$ cat src/rtl/dlfloat_dot_seq_if.sv
// Bundle of the sequencer's operand stream, MAC operand lines, result byte
// stream and status lines. The sequencer uses the slave view; the
// surrounding environment (wrappers plus MAC core) uses the master view.
interface dlfloat_dot_seq_if #(
    parameter int LEN_W = 8
);
    // job control
    logic             start;
    logic [LEN_W-1:0] vec_len;
    // operand stream
    logic             op_valid;
    logic [15:0]      op_a;
    logic [15:0]      op_b;
    logic             op_ready;
    // MAC datapath
    logic [15:0]      mac_a;
    logic [15:0]      mac_b;
    logic             mac_clr;
    logic             mac_en;
    logic [15:0]      mac_c;
    // result byte stream
    logic             res_valid;
    logic [7:0]       res_byte;
    logic             res_ready;
    // status
    logic             busy;
    logic             done;
    logic             nan_flag;

    modport slave (
        input  start, vec_len, op_valid, op_a, op_b, mac_c, res_ready,
        output op_ready, mac_a, mac_b, mac_clr, mac_en,
               res_valid, res_byte, busy, done, nan_flag
    );

    modport master (
        output start, vec_len, op_valid, op_a, op_b, mac_c, res_ready,
        input  op_ready, mac_a, mac_b, mac_clr, mac_en,
               res_valid, res_byte, busy, done, nan_flag
    );
endinterface

$ cat src/rtl/dlfloat_dot_seq.sv
// DLFloat16 dot-product job sequencer.
// Clears the MAC accumulator, streams vec_len operand pairs onto the MAC
// operand lines, waits for the MAC pipeline to drain, then returns the
// 16-bit accumulator as two bytes (MSB first).
// Optional sticky NaN/Inf flag: define DLFLOAT_SEQ_NAN_FLAG_EN.
module dlfloat_dot_seq #(
    parameter int LEN_W   = 8,
    parameter int MAC_LAT = 2   // 1..15
) (
    input  logic              clk,
    input  logic              rst_n,
    dlfloat_dot_seq_if.slave  bus
);

    localparam logic [2:0] S_IDLE   = 3'd0;
    localparam logic [2:0] S_CLEAR  = 3'd1;
    localparam logic [2:0] S_ACCUM  = 3'd2;
    localparam logic [2:0] S_DRAIN  = 3'd3;
    localparam logic [2:0] S_OUT_HI = 3'd4;
    localparam logic [2:0] S_OUT_LO = 3'd5;

    // Entering DRAIN from ACCUM happens in the cycle the last pair sits on
    // mac_a/mac_b, so one extra cycle is counted before the MAC_LAT window.
    // A zero-length job enters DRAIN straight from CLEAR and waits MAC_LAT.
    localparam logic [3:0] DRAIN_AFTER_PAIRS = 4'(MAC_LAT);
    localparam logic [3:0] DRAIN_ZERO_LEN    = 4'(MAC_LAT - 1);

    logic [2:0]       state_q,    state_d;
    logic [LEN_W-1:0] rem_q,      rem_d;
    logic [3:0]       drain_q,    drain_d;
    logic             zero_len_q, zero_len_d;
    logic [15:0]      result_q,   result_d;
    logic [15:0]      mac_a_q,    mac_a_d;
    logic [15:0]      mac_b_q,    mac_b_d;
    logic             mac_en_q,   mac_en_d;
    logic             done_q,     done_d;

    logic        start_acc;
    logic        pair_acc;
    logic        capture;
    logic [15:0] capture_val;

    // A start arriving in the done cycle is deliberately ignored.
    assign start_acc   = (state_q == S_IDLE) && bus.start && !done_q;
    assign pair_acc    = (state_q == S_ACCUM) && bus.op_valid && (rem_q != '0);
    assign capture     = (state_q == S_DRAIN) && (drain_q == 4'd0);
    assign capture_val = zero_len_q ? 16'h0000 : bus.mac_c;

    // Next-state and datapath register inputs for the job FSM.
    always_comb begin
        state_d    = state_q;
        rem_d      = rem_q;
        drain_d    = drain_q;
        zero_len_d = zero_len_q;
        result_d   = result_q;
        mac_a_d    = 16'h0000;
        mac_b_d    = 16'h0000;
        mac_en_d   = 1'b0;
        done_d     = 1'b0;

        case (state_q)
            S_IDLE: begin
                if (start_acc) begin
                    rem_d      = bus.vec_len;
                    zero_len_d = (bus.vec_len == '0);
                    state_d    = S_CLEAR;
                end
            end
            S_CLEAR: begin
                if (rem_q != '0) begin
                    state_d = S_ACCUM;
                end else begin
                    drain_d = DRAIN_ZERO_LEN;
                    state_d = S_DRAIN;
                end
            end
            S_ACCUM: begin
                // Idle beats leave zeros on the operand lines, so the
                // accumulator sees a zero product and does not move.
                if (pair_acc) begin
                    mac_a_d  = bus.op_a;
                    mac_b_d  = bus.op_b;
                    mac_en_d = 1'b1;
                    rem_d    = rem_q - 1'b1;
                    if (rem_q == LEN_W'(1)) begin
                        drain_d = DRAIN_AFTER_PAIRS;
                        state_d = S_DRAIN;
                    end
                end
            end
            S_DRAIN: begin
                if (capture) begin
                    result_d = capture_val;
                    state_d  = S_OUT_HI;
                end else begin
                    drain_d = drain_q - 4'd1;
                end
            end
            S_OUT_HI: begin
                if (bus.res_ready) begin
                    state_d = S_OUT_LO;
                end
            end
            S_OUT_LO: begin
                if (bus.res_ready) begin
                    done_d  = 1'b1;
                    state_d = S_IDLE;
                end
            end
            default: begin
                state_d = S_IDLE;
            end
        endcase
    end

    // State and datapath registers; reset discards any in-flight job.
    always_ff @(posedge clk or negedge rst_n) begin
        if (!rst_n) begin
            state_q    <= S_IDLE;
            rem_q      <= '0;
            drain_q    <= 4'd0;
            zero_len_q <= 1'b0;
            result_q   <= 16'h0000;
            mac_a_q    <= 16'h0000;
            mac_b_q    <= 16'h0000;
            mac_en_q   <= 1'b0;
            done_q     <= 1'b0;
        end else begin
            state_q    <= state_d;
            rem_q      <= rem_d;
            drain_q    <= drain_d;
            zero_len_q <= zero_len_d;
            result_q   <= result_d;
            mac_a_q    <= mac_a_d;
            mac_b_q    <= mac_b_d;
            mac_en_q   <= mac_en_d;
            done_q     <= done_d;
        end
    end

    assign bus.op_ready  = (state_q == S_ACCUM);
    assign bus.mac_a     = mac_a_q;
    assign bus.mac_b     = mac_b_q;
    assign bus.mac_clr   = (state_q == S_CLEAR);
    assign bus.mac_en    = mac_en_q;
    assign bus.res_valid = (state_q == S_OUT_HI) || (state_q == S_OUT_LO);
    assign bus.res_byte  = (state_q == S_OUT_HI) ? result_q[15:8] :
                           (state_q == S_OUT_LO) ? result_q[7:0]  : 8'h00;
    assign bus.busy      = (state_q != S_IDLE);
    assign bus.done      = done_q;

`ifdef DLFLOAT_SEQ_NAN_FLAG_EN
    logic nan_q, nan_d;

    // Sticky NaN/Inf detector over accepted operands and the captured sum.
    always_comb begin
        nan_d = nan_q;
        if (start_acc) begin
            nan_d = 1'b0;
        end
        if (pair_acc && ((bus.op_a == 16'hFFFF) || (bus.op_b == 16'hFFFF))) begin
            nan_d = 1'b1;
        end
        if (capture && (capture_val == 16'hFFFF)) begin
            nan_d = 1'b1;
        end
    end

    // NaN flag register.
    always_ff @(posedge clk or negedge rst_n) begin
        if (!rst_n) begin
            nan_q <= 1'b0;
        end else begin
            nan_q <= nan_d;
        end
    end

    assign bus.nan_flag = nan_q;
`else
    assign bus.nan_flag = 1'b0;
`endif

endmodule

$ cat src/flat_wrapper.sv
// flat-port wrapper written by rule: the top's interface ports become plain ports
module dlfloat_dot_seq_flat 
#(
    parameter int LEN_W   = 8,
    parameter int MAC_LAT = 2           
)
  (clk, rst_n, bus_start, bus_vec_len, bus_op_valid, bus_op_a, bus_op_b, bus_mac_c, bus_res_ready, bus_op_ready, bus_mac_a, bus_mac_b, bus_mac_clr, bus_mac_en, bus_res_valid, bus_res_byte, bus_busy, bus_done, bus_nan_flag);
  dlfloat_dot_seq_if #(.LEN_W(LEN_W)) bus_i ();
  input  logic clk;
  input  logic rst_n;
  input wire logic [$bits(bus_i.start)-1:0] bus_start;
  input wire logic [$bits(bus_i.vec_len)-1:0] bus_vec_len;
  input wire logic [$bits(bus_i.op_valid)-1:0] bus_op_valid;
  input wire logic [$bits(bus_i.op_a)-1:0] bus_op_a;
  input wire logic [$bits(bus_i.op_b)-1:0] bus_op_b;
  input wire logic [$bits(bus_i.mac_c)-1:0] bus_mac_c;
  input wire logic [$bits(bus_i.res_ready)-1:0] bus_res_ready;
  output wire logic [$bits(bus_i.op_ready)-1:0] bus_op_ready;
  output wire logic [$bits(bus_i.mac_a)-1:0] bus_mac_a;
  output wire logic [$bits(bus_i.mac_b)-1:0] bus_mac_b;
  output wire logic [$bits(bus_i.mac_clr)-1:0] bus_mac_clr;
  output wire logic [$bits(bus_i.mac_en)-1:0] bus_mac_en;
  output wire logic [$bits(bus_i.res_valid)-1:0] bus_res_valid;
  output wire logic [$bits(bus_i.res_byte)-1:0] bus_res_byte;
  output wire logic [$bits(bus_i.busy)-1:0] bus_busy;
  output wire logic [$bits(bus_i.done)-1:0] bus_done;
  output wire logic [$bits(bus_i.nan_flag)-1:0] bus_nan_flag;
  assign bus_i.start = bus_start;
  assign bus_i.vec_len = bus_vec_len;
  assign bus_i.op_valid = bus_op_valid;
  assign bus_i.op_a = bus_op_a;
  assign bus_i.op_b = bus_op_b;
  assign bus_i.mac_c = bus_mac_c;
  assign bus_i.res_ready = bus_res_ready;
  assign bus_op_ready = bus_i.op_ready;
  assign bus_mac_a = bus_i.mac_a;
  assign bus_mac_b = bus_i.mac_b;
  assign bus_mac_clr = bus_i.mac_clr;
  assign bus_mac_en = bus_i.mac_en;
  assign bus_res_valid = bus_i.res_valid;
  assign bus_res_byte = bus_i.res_byte;
  assign bus_busy = bus_i.busy;
  assign bus_done = bus_i.done;
  assign bus_nan_flag = bus_i.nan_flag;
  dlfloat_dot_seq #(.LEN_W(LEN_W), .MAC_LAT(MAC_LAT)) u_core (.clk(clk), .rst_n(rst_n), .bus(bus_i));
endmodule
$ cat config.mk
export PLATFORM = ihp-sg13g2
export DESIGN_NAME = dlfloat_dot_seq_flat
export DESIGN_NICKNAME = d
export VERILOG_FILES = /design/src/rtl/dlfloat_dot_seq_if.sv /design/src/rtl/dlfloat_dot_seq.sv /design/src/flat_wrapper.sv
export SDC_FILE = /design/constraint.sdc
export NUM_CORES = 1
export LEC_CHECK = 0
export ABC_AREA = 1
export ABC_CLOCK_PERIOD_IN_PS = 1300
export BUFFER_PORTS_ARGS = -buffer_cell sg13g2_buf_2
export CAP_MARGIN = 30
export CORE_MARGIN = 30
export CORE_UTILIZATION = 51
export CTS_CLUSTER_SIZE = 7
export DETAILED_ROUTE_END_ITERATION = 10
export PLACE_DENSITY = 0.92
export SETUP_SLACK_MARGIN = 0.1
export SYNTH_ARGS = -nofsm -noshare
export SYNTH_HDL_FRONTEND = slang
export SYNTH_SLANG_ARGS = --single-unit
$ cat constraint.sdc
create_clock -name clk -period 1.3 [get_ports clk]
set_input_delay 0.13 -clock clk [delete_from_list [all_inputs] [get_ports clk]]
set_output_delay 0.13 -clock clk [all_outputs]
set_load 0.1 [all_outputs]
==> results.toml, run 1 <==
[run_status]
outcome = "finished, violations left"
violations = "max-fanout violations, negative setup slack"

[global_route]
gr-usage-metal3_pct = 13.4
gr-total-overflow = 0
grt_pass1_vias = 3227
antenna_found_initial = 0
grt.busiest_layer = "Metal2"
groute.layer.metal2.usage_pct = 23.2
grtUsagemetal4_pct = 0.516
grt_pass1_wl_um = 25200
grt_start_max_net_pins = 17
track_usage_pct = 9.01

[sta]
rsz0062_at_grt = "true"
fin_skew_ns = 0.00541
finalSetupTns_ns = -0.174
fin_crit_sh_pct = 103
worst_slack_ns = -0.0396
tightest_slew_ns = 0.287
min_period_ns = 1.34
fmax_mhz = 746
drv_fanout = 1
hold_ws_ns = 0.0586
hold_viol = 0
setup_viol = 8
maxSlewViolCount = 0
relSlewSlack_pct = 88.6

[cts]
clock_latency_ns = 0.34
path_clk_slew_ns = 0.03
htreeDepth = 4
cts_tree = "built"
clockRootBuffer = "buf_4"
cts.sinks = 66
cts_made_buffers = 17
cts_buffer_depth = 2

[floorplan]
dieWidth_um = 162
row_count = 27
ios = 108
die_h_um = 162
initial_utilization_pct = 51.5
num_tap_cells = 0
dieArea_um2 = 26400
coreArea_um2 = 10400

[cells_and_area]
fin_area_um2 = 8360
area_growth_pct = 56.3
final_nets = 604
antenna_cells = 0
drive_gt1_share_pct = 33.7

[drt]
drt_iter0_markers = 317
avgRoutedWirePerCell_um = 33.4
wirelength_um = 18500
via_count = 3437
drt_pre_antenna_iters = 5
drc = 0
ant_nets = 0
vias_per_cell = 6.19

[placement]
dp_hpwl_um = 10500
gp_congestion = 0.592
portBuffers = 106
place_area_um2 = 6480

[synthesis]
synthDominantCellAreaShare_pct = 60.5
syn_area_um2 = 5350
synthesis.nets = 374
synth_most_common_cell = "dfrbpq_1"
synth_seq_cells = 66
syn_avg_cell_area_um2 = 17.1
ys_warn_count = 1
synth_area_leaders = "dfrbpq_1 60%, nand2_1 6.9%, nor2b_1 5.9%"
synthCells = 313
yosysSeqAreaShare_pct = 60.5
yosysTopAreaCell = "dfrbpq_1"
synthFlopType = "dfrbpq_1"
yosys-top-cells-count = "66 x dfrbpq_1, 51 x nand2_1, 35 x nor2b_1, 34 x o21ai_1, 33 x nand3_1"
ys_types = 25

[power]
p_comb_share_pct = 38.5
p_clk_share_pct = 17.9
vdd.ir_drop.worst_v = 0.0106
internal_power_mw = 5.81
p_sw_share_pct = 35.5
powerDensity_nw_per_um2 = 1080
power_switching_mw = 3.20
seqPwrFrac_pct = 43.6
p_leak_nw = 223

[worst_setup_path]
end_kind = "output port"
crit_fanout = 4
criticalPathCategory = "reg -> out"
critPathLaunchType = "flop"
arrival_ns = 1.21
cp.required_ns = 1.17

[worst_hold_path]
min-delay-path-class = "in -> reg"

[run]
drv_cap = 0
## registers in the layout, indices dropped and copies added (netlist names)
name / count
u_core.state_q: 3
u_core.bus.mac_b: 16
u_core.zero_len_q: 1
u_core.bus.mac_a: 16
u_core.rem_q: 8
u_core.bus.done: 1
u_core.drain_q: 4
u_core.bus.mac_en: 1
u_core.result_q: 16
## cell type report
type	instances	area, um2
clock buffers	17	392
clock inverters	14	76.2
fillers	330	2030
inverters	34	205
multi-input cells	201	1830
flip-flops and latches	66	3250
tie cells	1	7.26
repair buffers	222	2590
## logic make-up after synthesis
kind of cell / Yosys count / synth area share (%)
other: 1 / 0.136
and+or+nand+nor: 152 / 24.1
AOI/OAI and AO/OA: 46 / 7.97
buffers and inverters: 45 / 6.52
xor gates and xnor gates: 3 / 0.814
DFF: 66 / 60.5
## metal layers
metal / up-vias / wire length, um
Metal1: 1532 / -
Metal2: 1604 / 9120
Metal3: 291 / 7580
Metal4: 10 / 1780
Metal5: - / 65
## worst paths after layout
path | start | to | slack, ns | cells after the start
worst min register to register | u_core.result_q[5] | u_core.result_q[5] | 0.31 | 2
worst min-delay path | bus_vec_len[3] | u_core.zero_len_q | 0.06 | 4
worst max-delay path | u_core.state_q[1] | bus_res_byte[2] | -0.04 | 8
max in group asynchronous | rst_n | u_core.rem_q[1] | 0.40 | 4
worst max register to register | u_core.rem_q[0] | u_core.rem_q[5] | 0.04 | 10
min in group asynchronous | rst_n | u_core.bus.mac_a[9] | 0.40 | 2
## metrics by stage
stage	instances	power, mW	utilization (%)	setup slack (ns)
final	555	9.01	80.5	-0.0396
after global routing	555	9.32	80.5	-0.102
after CTS	538	8.43	77.8	-0.0352
after detailed placement	446	6.55	62.4	-0.0190
after global placement	446	6.44	62.4	0.0890
after floorplan	313	5.89	-	-0.430
## power groups by stage
stage | Combinational (mW) | Clock [mW] | Sequential (mW)
after detailed placement | 2.67 | 0 | 3.88
final | 3.47 | 1.62 | 3.93
after CTS | 2.99 | 1.57 | 3.87
after global routing | 3.65 | 1.72 | 3.96
after floorplan | 1.45 | 0 | 4.44
after global placement | 2.59 | 0 | 3.85
## cell usage in the layout (no fill, tap or decap), types with 4 or more instances in the layout
cell type,Yosys,layout
buf_2,1,106
dfrbpq_1,66,59
dlygate4sd3_1,0,50
buf_1,3,45
inv_1,32,43
nand2_1,51,38
nor2b_1,35,35
o21ai_1,34,34
nand3_1,33,33
buf_8,3,33
nand2_2,5,18
nor2_2,4,10
a21oi_1,9,9
nor2_1,14,8
dfrbpq_2,0,7
nand2b_1,5,5
buf_4,4,4
## worst max-delay path, stage by stage, from the launching register on
cell and delay [ns]:
dfrbpq_2 0.19, buf_8 0.08, nor2_2 0.07, inv_2 0.04
nor2_2 0.10, buf_8 0.11, nand2_2 0.05, o21ai_1 0.08
buf_8 0.15
## what timing repair did
item / CTS / global route
hold endpoints to repair: 52 / 0
setup buffers: 11 / 17
gates cloned: 0 / 0
gates resized for setup: 42 / 23
setup endpoints to repair: 61 / 69
hold buffers: 50 / 0
pin swaps: 11 / 12
(Power assumes the default switching activity.)
==> inputs of run 2 (changes only) <==
- CORE_ASPECT_RATIO: default -> 0.6
==> run 2 against run 1 <==
Compared with the run above: the flow finishes with violations (negative hold slack, max-fanout violations, negative setup slack); clock-buffer cell count rose by 1; sequential share of layout area is 1.9 points lower; critical path depth fell by 2.
==> results.toml, run 2 (synthesis gave the netlist of run 1 again) <==
[cts]
cts_buffer_depth = 2
clockRootBuffer = "buf_4"
htreeDepth = 4
cts_tree = "built"
path_clk_slew_ns = 0.03
cts_made_buffers = 17
clock_latency_ns = 0.33
cts.sinks = 66

[worst_setup_path]
cp.required_ns = 1.17
crit_fanout = 8
crit_path_end = "bus_res_byte[5]"
arrival_ns = 1.21
critPathLaunchType = "flop"
cp-startpoint = "u_core.state_q[2]"
crit-reg2reg-launch = "u_core.rem_q[2]"
r2r-end = "u_core.rem_q[6]"
reg2reg_depth = 9
reg2reg_slack_ns = 0
end_kind = "output port"
criticalPathCategory = "reg -> out"

[floorplan]
initial_utilization_pct = 53.8
num_tap_cells = 0
dieArea_um2 = 26800
ios = 108
row_count = 20
die_h_um = 139
coreArea_um2 = 9940
dieWidth_um = 192

[sta]
fin_skew_ns = 0.00698
rsz0062_at_grt = "true"
drv_fanout = 1
relSlewSlack_pct = 89.2
fin_crit_sh_pct = 103
tightest_slew_ns = 0.270
fmax_mhz = 749
min_period_ns = 1.34
maxSlewViolCount = 0
hold_viol = 1
worst_slack_ns = -0.0351
hold_ws_ns = -0.00846
setup_viol = 7

[drt]
drc = 0
via_count = 3634
avgRoutedWirePerCell_um = 35.1
wl_metal4_um = 2270
wl_metal2_um = 10200
wirelength_um = 20300
ant_nets = 0
maxUsedRoutingLayer = "Metal4"
dr_wl_metal3_um = 7900
vias_per_cell = 6.27
drt_iter0_markers = 386
drt_pre_antenna_iters = 4

[power]
vdd.ir_drop.worst_v = 0.0220
powerDensity_nw_per_um2 = 1080
power_mw = 9.44
p_leak_nw = 184

[worst_hold_path]
min-delay-path-class = "in -> reg"

[cells_and_area]
layout_common_cells = "109 x buf_2, 67 x buf_1, 59 x dfrbpq_1"
fillers = 247
fin_cells = 580
layout_commonest_cell = "buf_2"
antenna_cells = 0
final_nets = 628
drive_gt1_share_pct = 36.0
area_growth_pct = 64.1
fin_area_um2 = 8780

[run_status]
outcome = "finished, violations left"
violations = "negative hold slack, max-fanout violations, negative setup slack"

[global_route]
grt_pass1_vias = 3161
antenna_found_initial = 0
grt_pass1_wl_um = 24700
gr-total-overflow = 0
track_usage_pct = 8.41
grt_start_max_net_pins = 17

[run]
drv_cap = 0

[placement]
dp.cells = 444
portBuffers = 106
place_area_um2 = 6700
pre_cts_ws_ns = 0.0444
gp_congestion = 0.589
dp_hpwl_um = 10800
run 2: cell count changes in the layout (fill, tap and decap cells not counted), sizes merged:
cell / previous run / this run
buf: 189 / 217
dlygate4sd3: 50 / 47
run 2: where the power goes:
group          switching [mW]  internal [mW]  total [mW]
registers               0.280           3.65        3.93
logic                    2.46           1.44        3.89
clock network           0.653          0.968        1.62
run 2: how the worst min path moves through the flow:
stage	endpoint	start	depth (start not counted)	slack, ns
2_1_floorplan	u_core.bus.mac_a[0]	bus_op_a[0]	1	0.22
3_3_place_gp	u_core.bus.mac_b[1]	bus_op_b[1]	2	0.28
3_5_place_dp	u_core.bus.mac_b[10]	bus_op_b[10]	2	0.28
4_1_cts	u_core.result_q[8]	bus_mac_c[8]	3	0.003
5_1_grt	u_core.result_q[1]	bus_mac_c[1]	3	-0.02
6_report	u_core.result_q[1]	bus_mac_c[1]	3	-0.008
run 2: cell type report:
cell class,instances,area (um2),area share (%)
Sequential cell,66,3250,37.0
Inverter,34,201,2.29
Tie cell,1,7.26,0.0827
Multi-Input combinational cell,201,1890,21.6
Timing Repair Buffer,246,2950,33.6
Clock buffer,18,399,4.55
Clock inverter,14,76.2,0.868
run 2: worst max-delay path, cell delays in order (launching register included):
cell      delay [ns]
dfrbpq_2        0.21
inv_4           0.04
nor2_2          0.06
nand2_2         0.07
buf_8           0.10
o21ai_1         0.23
buf_16          0.16
run 2: metrics by stage:
stage	utilization, %	TNS [ns]	hold WS, ns
2_1_floorplan	-	-5.11	0.219
3_3_place_gp	67.4	0	0.283
3_5_place_dp	67.4	0	0.284
4_1_cts	82.7	-0.0212	0.00253
5_1_grt	88.3	-1.12	-0.0179
6_report	88.3	-0.0942	-0.00846
run 2: repair_timing:
| item | in CTS | in global routing |
|---|---|---|
| endpoints found under the setup margin | 27 | 63 |
| hold buffers | 46 | 1 |
| pin swaps | 13 | 24 |
| gates resized for setup | 23 | 56 |
| endpoints found under the hold margin | 46 | 1 |
| setup buffers | 21 | 36 |
run 2: layer usage:
layer | global-route usage (%) | vias up
Metal1 | - | 1580
Metal2 | 21.8 | 1748
Metal3 | 12.3 | 306
Metal4 | 0.624 | 0
Metal5 | 0 | -
==> inputs of run 3 (changes only) <==
- ABC_CLOCK_PERIOD_IN_PS: 1300 -> 1700
- CORE_UTILIZATION: 51 -> 55
- PLACE_DENSITY: 0.92 -> 0.95
- RECOVER_POWER: default -> 50
- clock period: 1.3 -> 1.7 ns (I/O delays scaled with it)
==> run 3 against run 2 <==
Compared with the run above: clock-buffer cell count unchanged; utilization fell by 11 points; critical endpoint is now bus_res_byte[0]; sequential share of layout area increased by 6.5 points; die area shrank 4.6%; largest cell class unchanged; final cell count down 13%; critical path type unchanged; via count fell by 19%; global-route usage fell by 0.18 points; the run ends with max-fanout violations unresolved; sequential power fell by 25%; critical path depth did not move; register-to-register slack gained 0.24 ns.
==> results.toml, run 3 (synthesis gave the netlist of run 1 again) <==
[drt]
drt_pre_antenna_iters = 4
drt_iter0_markers = 246
wl_metal2_um = 7690
drc = 0
via_count = 2948
vias_per_cell = 5.85
avgRoutedWirePerCell_um = 31.3
dr_wl_metal3_um = 7000
ant_nets = 0
wl_metal4_um = 990
wirelength_um = 15800

[sta]
hold_viol = 0
fin_skew_ns = 0.0103
drv_fanout = 1
fmax_mhz = 661
hold_ws_ns = 0.0135
rsz0062_at_grt = "false"
tightest_slew_ns = 0.464
setup_viol = 0
maxSlewViolCount = 0
min_period_ns = 1.51
worst_slack_ns = 0.187
relSlewSlack_pct = 81.5
fin_crit_sh_pct = 89.0

[cts]
clockRootBuffer = "buf_4"
path_clk_slew_ns = 0.03
cts.sinks = 66
htreeDepth = 4
cts_tree = "built"
cts_setup_buffers = 0
clock_latency_ns = 0.34
cts_made_buffers = 17
cts_buffer_depth = 2

[placement]
pre_cts_ws_ns = 0.339
gp_congestion = 0.610
portBuffers = 106
dp.cells = 440
dp_hpwl_um = 10600

[floorplan]
coreArea_um2 = 9580
initial_utilization_pct = 55.8
dieWidth_um = 187
ios = 108
dieArea_um2 = 25500
row_count = 20
die_h_um = 136
num_tap_cells = 0

[cells_and_area]
layout_commonest_cell = "buf_2"
area_growth_pct = 39.2
final_nets = 552
drive_gt1_share_pct = 24.0
fillers = 395
fin_cells = 504
layout_common_cells = "80 x buf_2, 65 x dfrbpq_1, 53 x buf_1"
antenna_cells = 0

[global_route]
gr-total-overflow = 0
grt_pass1_wl_um = 22700
track_usage_pct = 8.24
grt_pass1_vias = 2991
antenna_found_initial = 0
grt_start_max_net_pins = 17

[power]
vdd.ir_drop.worst_v = 0.0115
power_mw = 6.30
p_leak_nw = 195
powerDensity_nw_per_um2 = 847

[worst_setup_path]
critPathLaunchType = "flop"
criticalPathCategory = "reg -> out"
arrival_ns = 1.34
crit_fanout = 6
cp.required_ns = 1.53
end_kind = "output port"

[run]
drv_cap = 0

[worst_hold_path]
min-delay-path-class = "in -> reg"

[run_status]
outcome = "finished, violations left"
violations = "max-fanout violations"
-- run 3: changes by cell type in the layout (fill, tap and decap cells not counted), sizes merged --
cell,before,now
buf,217,156
dlygate4sd3,47,32
-- run 3: worst paths after layout --
kind,startpoint,endpoint,slack [ns],cells after the start
worst min register to register,u_core.result_q[10],u_core.result_q[10],0.30,2
worst max register to register,u_core.state_q[1],u_core.bus.mac_a[15],0.24,9
max in group asynchronous,rst_n,u_core.bus.mac_b[7],1.08,3
worst max-delay path,u_core.state_q[2],bus_res_byte[0],0.19,6
worst min-delay path,bus_mac_c[2],u_core.result_q[2],0.01,3
min in group asynchronous,rst_n,u_core.state_q[2],0.27,2
-- run 3: per-stage QoR --
stage | utilization (%) | setup TNS (ns) | area (um2)
detailed placement | 66.9 | 0 | 6400
CTS | 78.0 | 0 | 7470
floorplan | - | -0.559 | 5370
global placement | 66.7 | 0 | 6390
global route | 77.7 | 0 | 7440
finish | 77.7 | 0 | 7440
-- run 3: critical path: stages (launching register included) --
cell and delay [ns]:
dfrbpq_2 0.21, inv_4 0.05, nor2_2 0.09, nand2_1 0.15, buf_1 0.18, o21ai_1 0.18, buf_8 0.15
-- run 3: timing repair --
action	4_1_cts	5_1_grt
gates resized for setup	10	4
hold endpoints to repair	32	0
setup endpoints to repair	5	6
hold buffers	32	0
-- run 3: per-layer routing --
metal | vias up | global-route usage (%) | part of all wire [%]
Metal5 | - | 0 | 0.45
Metal4 | 4 | 0.503 | 6.3
Metal3 | 150 | 13.1 | 44
Metal2 | 1373 | 20.4 | 49
Metal1 | 1421 | - | -
-- run 3: layout make-up --
| cell class | instances | area (um2) | area share (%) |
|---|---|---|---|
| clock buffer | 18 | 399 | 5.36 |
| inverter | 34 | 194 | 2.61 |
| multi-input combinational | 201 | 1770 | 23.8 |
| tie | 1 | 7.26 | 0.0975 |
| clock inverter | 14 | 76.2 | 1.02 |
| timing repair buffer | 170 | 1760 | 23.6 |
| sequential | 66 | 3240 | 43.5 |
-- run 3: power breakdown --
group,switching [mW],total (mW),internal [mW]
Clock,0.481,1.22,0.740
Sequential,0.185,2.96,2.78
Combinational,1.52,2.12,0.595
